### config.mk
export PLATFORM = asap7
export DESIGN_NAME = vga_timing_gen
export DESIGN_NICKNAME = d
export VERILOG_FILES = /design/src/rtl/vga_timing_gen.sv
export SDC_FILE = /design/constraint.sdc
export NUM_CORES = 1
export LEC_CHECK = 0
export BUFFER_PORTS_ARGS = -buffer_cell BUFx2_ASAP7_75t_R
export CAP_MARGIN = 5
export CORE_UTILIZATION = 54
export CORNER = BC
export DETAILED_ROUTE_END_ITERATION = 10
export PLACE_DENSITY = 0.79
export SYNTH_ARGS = -nofsm -noshare
export SYNTH_HDL_FRONTEND = slang
export SYNTH_SLANG_ARGS = --single-unit
### constraint.sdc
# times in ps, capacitances in fF
create_clock -name PIXEL_CLOCK -period 290 [get_ports PIXEL_CLOCK]
set_input_delay 29 -clock PIXEL_CLOCK [delete_from_list [all_inputs] [get_ports PIXEL_CLOCK]]
set_output_delay 29 -clock PIXEL_CLOCK [all_outputs]
set_load 5 [all_outputs]
### src/rtl/vga_timing_gen.sv
// -----------------------------------------------------------------------------
// vga_timing_gen
//
// Parametrised VGA/SVGA raster timing generator. A pair of free-running
// counters walks the raster. Display enable and both syncs are decoded from
// those counters into a registered "stage 0". A CE-qualified delay line then
// re-times them so they line up with a downstream pixel pipeline of known
// latency. Line, frame and vertical-blank strobes are decoded directly from the
// current counter values. They are not delayed, so fetch logic gets them as
// early as possible.
//
// Ports
//   PIXEL_CLOCK  in   1     pixel clock, all logic on the rising edge
//   RESET_N      in   1     asynchronous active-low reset
//   CE           in   1     count enable; counters and delay line advance on 1
//   X            out  X_W   horizontal count, 0 .. H_TOTAL-1
//   Y            out  Y_W   vertical count,   0 .. V_TOTAL-1
//   DE           out  1     display enable, latency 1+PIPE_DELAY enabled cycles
//   HS           out  1     horizontal sync (H_POL when active), same latency
//   VS           out  1     vertical sync (V_POL when active), same latency
//   LINE_START   out  1     X==0 while CE=1
//   FRAME_START  out  1     X==0 and Y==0 while CE=1
//   VBLANK_IRQ   out  1     X==0 and Y==V_ACTIVE while CE=1
// -----------------------------------------------------------------------------
module vga_timing_gen #(
    parameter int H_ACTIVE   = 800,
    parameter int H_FRONT    = 40,
    parameter int H_SYNC     = 128,
    parameter int H_BACK     = 88,
    parameter int V_ACTIVE   = 600,
    parameter int V_FRONT    = 1,
    parameter int V_SYNC     = 4,
    parameter int V_BACK     = 23,
    parameter int H_POL      = 1,
    parameter int V_POL      = 1,
    parameter int X_W        = 11,
    parameter int Y_W        = 10,
    parameter int PIPE_DELAY = 2
) (
    input  logic           PIXEL_CLOCK,
    input  logic           RESET_N,
    input  logic           CE,
    output logic [X_W-1:0] X,
    output logic [Y_W-1:0] Y,
    output logic           DE,
    output logic           HS,
    output logic           VS,
    output logic           LINE_START,
    output logic           FRAME_START,
    output logic           VBLANK_IRQ
);

    // -------------------------------------------------------------------------
    // Derived geometry
    // -------------------------------------------------------------------------
    localparam int H_TOTAL = H_ACTIVE + H_FRONT + H_SYNC + H_BACK;
    localparam int V_TOTAL = V_ACTIVE + V_FRONT + V_SYNC + V_BACK;

    // -------------------------------------------------------------------------
    // Elaboration-time sanity checks. Widths are capped at 30 bits so that
    // the capacity expression below stays within a positive int.
    // -------------------------------------------------------------------------
    generate
        if (H_ACTIVE < 1 || V_ACTIVE < 1) begin : g_bad_active
            $fatal(1, "vga_timing_gen: active area must be at least 1x1");
        end
        if (H_FRONT < 1 || H_SYNC < 1 || H_BACK < 1) begin : g_bad_h_porch
            $fatal(1, "vga_timing_gen: horizontal porch/sync widths must be >= 1");
        end
        if (V_FRONT < 1 || V_SYNC < 1 || V_BACK < 1) begin : g_bad_v_porch
            $fatal(1, "vga_timing_gen: vertical porch/sync widths must be >= 1");
        end
        if (X_W < 1 || X_W > 30 || (H_TOTAL - 1) >= (1 << X_W)) begin : g_bad_x_w
            $fatal(1, "vga_timing_gen: X_W too narrow for H_TOTAL-1");
        end
        if (Y_W < 1 || Y_W > 30 || (V_TOTAL - 1) >= (1 << Y_W)) begin : g_bad_y_w
            $fatal(1, "vga_timing_gen: Y_W too narrow for V_TOTAL-1");
        end
        if (PIPE_DELAY < 0 || PIPE_DELAY > 8) begin : g_bad_pipe
            $fatal(1, "vga_timing_gen: PIPE_DELAY must be in 0..8");
        end
    endgenerate

    // Counter-width copies of the decode boundaries. The porches are all at
    // least one wide, so every boundary is <= TOTAL-1 and fits the counter.
    localparam logic [X_W-1:0] X_LAST     = X_W'(H_TOTAL - 1);
    localparam logic [X_W-1:0] X_ACT_END  = X_W'(H_ACTIVE);
    localparam logic [X_W-1:0] X_HS_START = X_W'(H_ACTIVE + H_FRONT);
    localparam logic [X_W-1:0] X_HS_END   = X_W'(H_ACTIVE + H_FRONT + H_SYNC);

    localparam logic [Y_W-1:0] Y_LAST     = Y_W'(V_TOTAL - 1);
    localparam logic [Y_W-1:0] Y_ACT_END  = Y_W'(V_ACTIVE);
    localparam logic [Y_W-1:0] Y_VS_START = Y_W'(V_ACTIVE + V_FRONT);
    localparam logic [Y_W-1:0] Y_VS_END   = Y_W'(V_ACTIVE + V_FRONT + V_SYNC);

    localparam logic HS_ACT = (H_POL != 0);
    localparam logic VS_ACT = (V_POL != 0);

    // -------------------------------------------------------------------------
    // Raster counters
    // -------------------------------------------------------------------------
    logic [X_W-1:0] x_reg;
    logic [X_W-1:0] x_next;
    logic [Y_W-1:0] y_reg;
    logic [Y_W-1:0] y_next;

    always_comb begin
        x_next = x_reg;
        y_next = y_reg;
        if (CE) begin
            if (x_reg == X_LAST) begin
                x_next = '0;
                // The last pixel of the last line wraps straight to (0,0),
                // with no dead cycle in between.
                y_next = (y_reg == Y_LAST) ? '0 : y_reg + Y_W'(1);
            end else begin
                x_next = x_reg + X_W'(1);
            end
        end
    end

    always_ff @(posedge PIXEL_CLOCK or negedge RESET_N) begin
        if (!RESET_N) begin
            x_reg <= '0;
            y_reg <= '0;
        end else begin
            x_reg <= x_next;
            y_reg <= y_next;
        end
    end

    // -------------------------------------------------------------------------
    // Stage 0 decode from the pre-increment counter values
    // -------------------------------------------------------------------------
    logic de_s0_next;
    logic hs_s0_next;
    logic vs_s0_next;

    always_comb begin
        de_s0_next = (x_reg < X_ACT_END) && (y_reg < Y_ACT_END);
        hs_s0_next = ~HS_ACT;
        vs_s0_next = ~VS_ACT;
        if ((x_reg >= X_HS_START) && (x_reg < X_HS_END)) begin
            hs_s0_next = HS_ACT;
        end
        // VS depends only on Y, so it can only change at a line boundary.
        if ((y_reg >= Y_VS_START) && (y_reg < Y_VS_END)) begin
            vs_s0_next = VS_ACT;
        end
    end

    // Index 0 is stage 0. Index PIPE_DELAY drives the outputs, so with
    // PIPE_DELAY=0 the outputs come straight from stage 0.
    logic de_pipe_reg [0:PIPE_DELAY];
    logic hs_pipe_reg [0:PIPE_DELAY];
    logic vs_pipe_reg [0:PIPE_DELAY];

    always_ff @(posedge PIXEL_CLOCK or negedge RESET_N) begin
        if (!RESET_N) begin
            de_pipe_reg[0] <= 1'b0;
            hs_pipe_reg[0] <= ~HS_ACT;
            vs_pipe_reg[0] <= ~VS_ACT;
        end else if (CE) begin
            de_pipe_reg[0] <= de_s0_next;
            hs_pipe_reg[0] <= hs_s0_next;
            vs_pipe_reg[0] <= vs_s0_next;
        end
    end

    // Delay line. Each stage advances only on CE, so the alignment to the
    // counters is counted in enabled cycles, not raw clocks.
    generate
        for (genvar gi = 1; gi <= PIPE_DELAY; gi++) begin : g_pipe
            always_ff @(posedge PIXEL_CLOCK or negedge RESET_N) begin
                if (!RESET_N) begin
                    de_pipe_reg[gi] <= 1'b0;
                    hs_pipe_reg[gi] <= ~HS_ACT;
                    vs_pipe_reg[gi] <= ~VS_ACT;
                end else if (CE) begin
                    de_pipe_reg[gi] <= de_pipe_reg[gi-1];
                    hs_pipe_reg[gi] <= hs_pipe_reg[gi-1];
                    vs_pipe_reg[gi] <= vs_pipe_reg[gi-1];
                end
            end
        end
    endgenerate

    // -------------------------------------------------------------------------
    // Outputs
    // -------------------------------------------------------------------------
    logic x_at_zero;
    logic strobe_ok;

    assign x_at_zero = (x_reg == '0);
    // The counters sit at (0,0) during reset. Gating with RESET_N keeps the
    // strobes quiet until the first enabled cycle after release.
    assign strobe_ok = RESET_N && CE && x_at_zero;

    assign X           = x_reg;
    assign Y           = y_reg;
    assign DE          = de_pipe_reg[PIPE_DELAY];
    assign HS          = hs_pipe_reg[PIPE_DELAY];
    assign VS          = vs_pipe_reg[PIPE_DELAY];
    assign LINE_START  = strobe_ok;
    assign FRAME_START = strobe_ok && (y_reg == '0);
    assign VBLANK_IRQ  = strobe_ok && (y_reg == Y_ACT_END);

endmodule

After elaboration in Yosys (flattened, before gate mapping). Index checks and enable logic that the tools add are counted.

Add/subtract/negate cells: 2. Muxes and demuxes: 4. Reductions and logical operators: 10. $lt $le $gt $ge: 6. Eq/ne operators: 3.

Operators with widths (count): $lt A11 B10 Y1 const B (2); $eq A10 B10 Y1 const B (2); $lt A10 B10 Y1 const B (2); $add A11 B1 Y11 const B (1); $eq A11 B11 Y1 const B (1); $ge A11 B10 Y1 const B (1); $logic_not A11 Y1 (1); $mux W11 (1); $add A10 B1 Y10 const B (1); $ge A10 B10 Y1 const B (1); $logic_not A10 Y1 (1); $mux W10 (1); $logic_and A1 B1 Y1 (7); $mux W1 (2); $reduce_and A2 Y1 (1).

Input port bits: 3. Word-level logic and storage cells: 36. Register bits after elaboration: 30. Output and inout port bits: 27.

Depth between registers and ports, before layout.
Depth in word-level cells: 3. Depth in mapped cells: 5.

Least setup slack after synthesis. Ideal clock, no wire load.

Path kind: flip-flop to output port. Start: reg x_reg[6], in the netlist X[6]. End: out FRAME_START. Stages on the path, launching flop included: 6. Setup slack: 84.1 ps. Buffers on the path: 1. Arrival: 176.9 ps. Data required time: 261.0 ps. Path through: DFFASRHQNx1 BUFx6f AND4x2 AND4x2 AND4x1 AND3x2.

Longest elaborated chain between the ends: 3.

Ends and longest elaborated chain: start: declaration (RTL line 102) `logic [X_W-1:0] x_reg;`; start signal: assignment (RTL line 127) `x_reg <= x_next;`; $logic_not A11 Y1 (RTL line 194) `assign x_at_zero = (x_reg == '0);`; $logic_and A1 B1 Y1 (RTL line 197) `assign strobe_ok = RESET_N && CE && x_at_zero;`; net LINE_START (RTL line 48) `output logic LINE_START,`; $logic_and A1 B1 Y1 (RTL line 205) `assign FRAME_START = strobe_ok && (y_reg == '0);`; end: declaration (RTL line 49) `output logic FRAME_START,`.

The timed path passes the listed nets, and every way through them passes these cells.

Worst setup path in the final report.
Start: reg x_reg[6], in the netlist X[6]. End: out FRAME_START.

Longest elaborated chain between the ends: 3.

Ends and longest elaborated chain (RTL line): $logic_not A11 Y1 (194); $logic_and A1 B1 Y1 (197); $logic_and A1 B1 Y1 (205).

No other way between the ends.

==> flow_summary.ini <==
[timing]
fmax_mhz = 3704
layout_worst_path_cycle_share_pct = 93.11
setup_viol = 0
maxSlewViolCount = 0
fin_crit_ps = 270.0
rsz0062_at_grt = false
finClkSkew_ps = 3.045
final_hold_viol_count = 0
finalSetupTns_ps = 0
slew_headroom_pct = 74.86
worst_pin_slew_ps = 80.45

[critical_path]
r2r_cells = 4
crit_path_top_delay_cell = DFFASRHQNx1
cp-end-kind = output port
crit_type = flop to output port
cp.depth = 5
path_cells = AND4x2 > AND4x2 > AND4x1 > AND3x2 > BUFx2
arrival_ps = 241
critical-path-top-delay-family = simple AND/OR/NAND/NOR gates
critical_path.most_common_cell = AND4x2
max_stage_delay_ps = 70
cp-start-kind = flop
cp_num_buf_inv = 1
crit_required_ps = 261
crit_path_max_fanout = 10

[place]
post_dp_cell_area_um2 = 29.77
portBuffers = 29
finalWeightedCongestion = 0.5376
hpwlAfterDp_um = 328

[synth]
syn_avg_cell_area_um2 = 0.1478
synth_common_cells = DFFASRHQNx1, INVx1, XNOR2x2
syn_inst = 174
synth_top_area_share_pct = 44.22
ys_seq_elements = 30
yosysSeqAreaShare_pct = 44.22
yosysMostFrequentCell = DFFASRHQNx1
yosys_warnings = 1
synth.distinct_cells = 33
synth_area_um2 = 25.72
async_flop_share_pct = 100.0
synth_flop_cell = DFFASRHQNx1
synth_area_leaders = DFFASRHQNx1, XNOR2x2, AND2x2
yosys.area.top_type = DFFASRHQNx1

[final_layout]
drive_gt1_share_pct = 37.93
area_growth_pct = 18.42
largest_reg_flops = 11
final_area_um2 = 30.46
nets = 234
finish.utilization_pct = 65.80
antenna_cells = 0

[route]
vias_per_cell = 6.174
dr_total_vias = 1741
wl_per_cell_um = 1.564
dr.pass1.iters = 3
ant_nets = 0
first_iter_violations = 37
drc = 0
wl_um = 441

[clock_network]
cts_setup_buffers = 0
clock-sinks = 30
clock-root-buffer = BUFx2
cts_max_level = 2
cts_tree = done
numCtsBuffers = 5
clk_path_buf_depth = 2
clk_latency_ps = 37
cts.reportedPaths.clkPinSlew_ps = 22
ctsHoldBuffers = 0
ctsResizeCount = 0

[power_and_ir_drop]
irDropWorstVdd_mv = 3.643
p_leak_nw = 15.81
p_total_uw = 506.0
power_density_nw_per_um2 = 16610

[grt]
grt_pass1_vias = 1592
overflow = 0
grt_usage_pct = 7.475
grt_first_pass_wirelength_um = 736
use_m2_pct = 16.50
grt_max_degree = 31
grt_use_m4_pct = 3.594
grt.busiest_layer = M2
grt_util_m3_pct = 14.16

[floorplan]
io_pins = 30
fp.dieArea_um2 = 79.23
initial_utilization_pct = 55.56
fp-row-count = 25
die_h_um = 8.901
dieWidth_um = 8.901
core_area_um2 = 46.29

[flow_run]
cap_violations = 0

[worst_hold_path]
worstHoldPathType = input port to asynchronous set/reset pin

[outcome]
status = finished, final reports clean
[cells in the final DEF (no fill, tap or decap)]
cell         count
AND3x1           6
OA33x2           1
OA21x2           6
AND5x2           2
OR3x2            1
AO32x1           1
INVx1           27
TIEHIx1         30
AND4x1           6
DFFASRHQNx1     30
BUFx3            2
AOI21x1          3
INVx2            1
NOR3x1           4
AND2x2          14
AND3x2           2
OR2x2            1
AND5x1           3
OR5x1            3
BUFx8            1
NAND3x1          1
OR4x1            2
NOR2x1          11
XNOR2x2         16
BUFx2           34
OA211x2          2
NAND2x1          6
OAI21x1          4
AO31x2           1
INVx3            2
AO21x1           4
AND4x2           2
OR3x1            3
[path summary, 6_finish.rpt]
check                                           start                         end  slack, ps
setup / recovery                     X[6]$_DFFE_PN0P_                 FRAME_START         20
hold / removal                                RESET_N            Y[9]$_DFFE_PN0P_          6
setup reg to reg                     X[6]$_DFFE_PN0P_            Y[8]$_DFFE_PN0P_         87
hold reg to reg            hs_pipe_reg[1]$_DFFE_PN0P_  hs_pipe_reg[1]$_DFFE_PN0P_         41
max in group asynchronous                     RESET_N            Y[1]$_DFFE_PN0P_        258
min in group PIXEL_CLOCK                           CE  de_pipe_reg[2]$_DFFE_PN0P_         30
[final cells by class]
cell class	count	area, um^2
fill	257	15.83
multi-input combinational	105	12.10
sequential	30	11.37
timing repair buffer	31	2.289
tap	50	1.458
tie	30	1.312
inverter	28	1.239
clock buffer	6	0.5395
clock inverter	2	0.1458
[power by group]
| group | switching (mW) | internal [mW] |
|---|---|---|
| clock network | 0.0569 | 0.0423 |
| logic | 0.104 | 0.0867 |
| registers | 0.0522 | 0.164 |
| total | 0.213 | 0.293 |
[metal layers]
metal  routed length, um  vias to the layer above
M1                     -                      657
M2                   170                      970
M3                   208                       98
M4                    49                       16
M5                    13                        0
M6                     0                        0
M7                     0                        -
[cells by family after synthesis]
| logic type | after synthesis | synth area share [%] |
|---|---|---|
| AND/OR/NAND/NOR | 67 | 27.32 |
| other | 1 | 0.1701 |
| XOR/XNOR | 16 | 9.977 |
| flip-flops | 30 | 44.22 |
| AO/OA/AOI/OAI | 22 | 9.751 |
| buffers and inverters | 38 | 8.560 |
[stage by stage]
stage / std cells / hold WS, ps / setup WS [ps]
2_1_floorplan: 203 / 12.10 / 84.06
3_3_place_gp: 274 / 40.55 / 67.22
3_5_place_dp: 274 / 40.99 / 64.63
4_1_cts: 282 / 12.18 / 20.19
5_1_grt: 282 / 10.69 / 13.29
6_report: 282 / 5.997 / 19.99
Note: power is estimated with default switching activity, not from simulation.
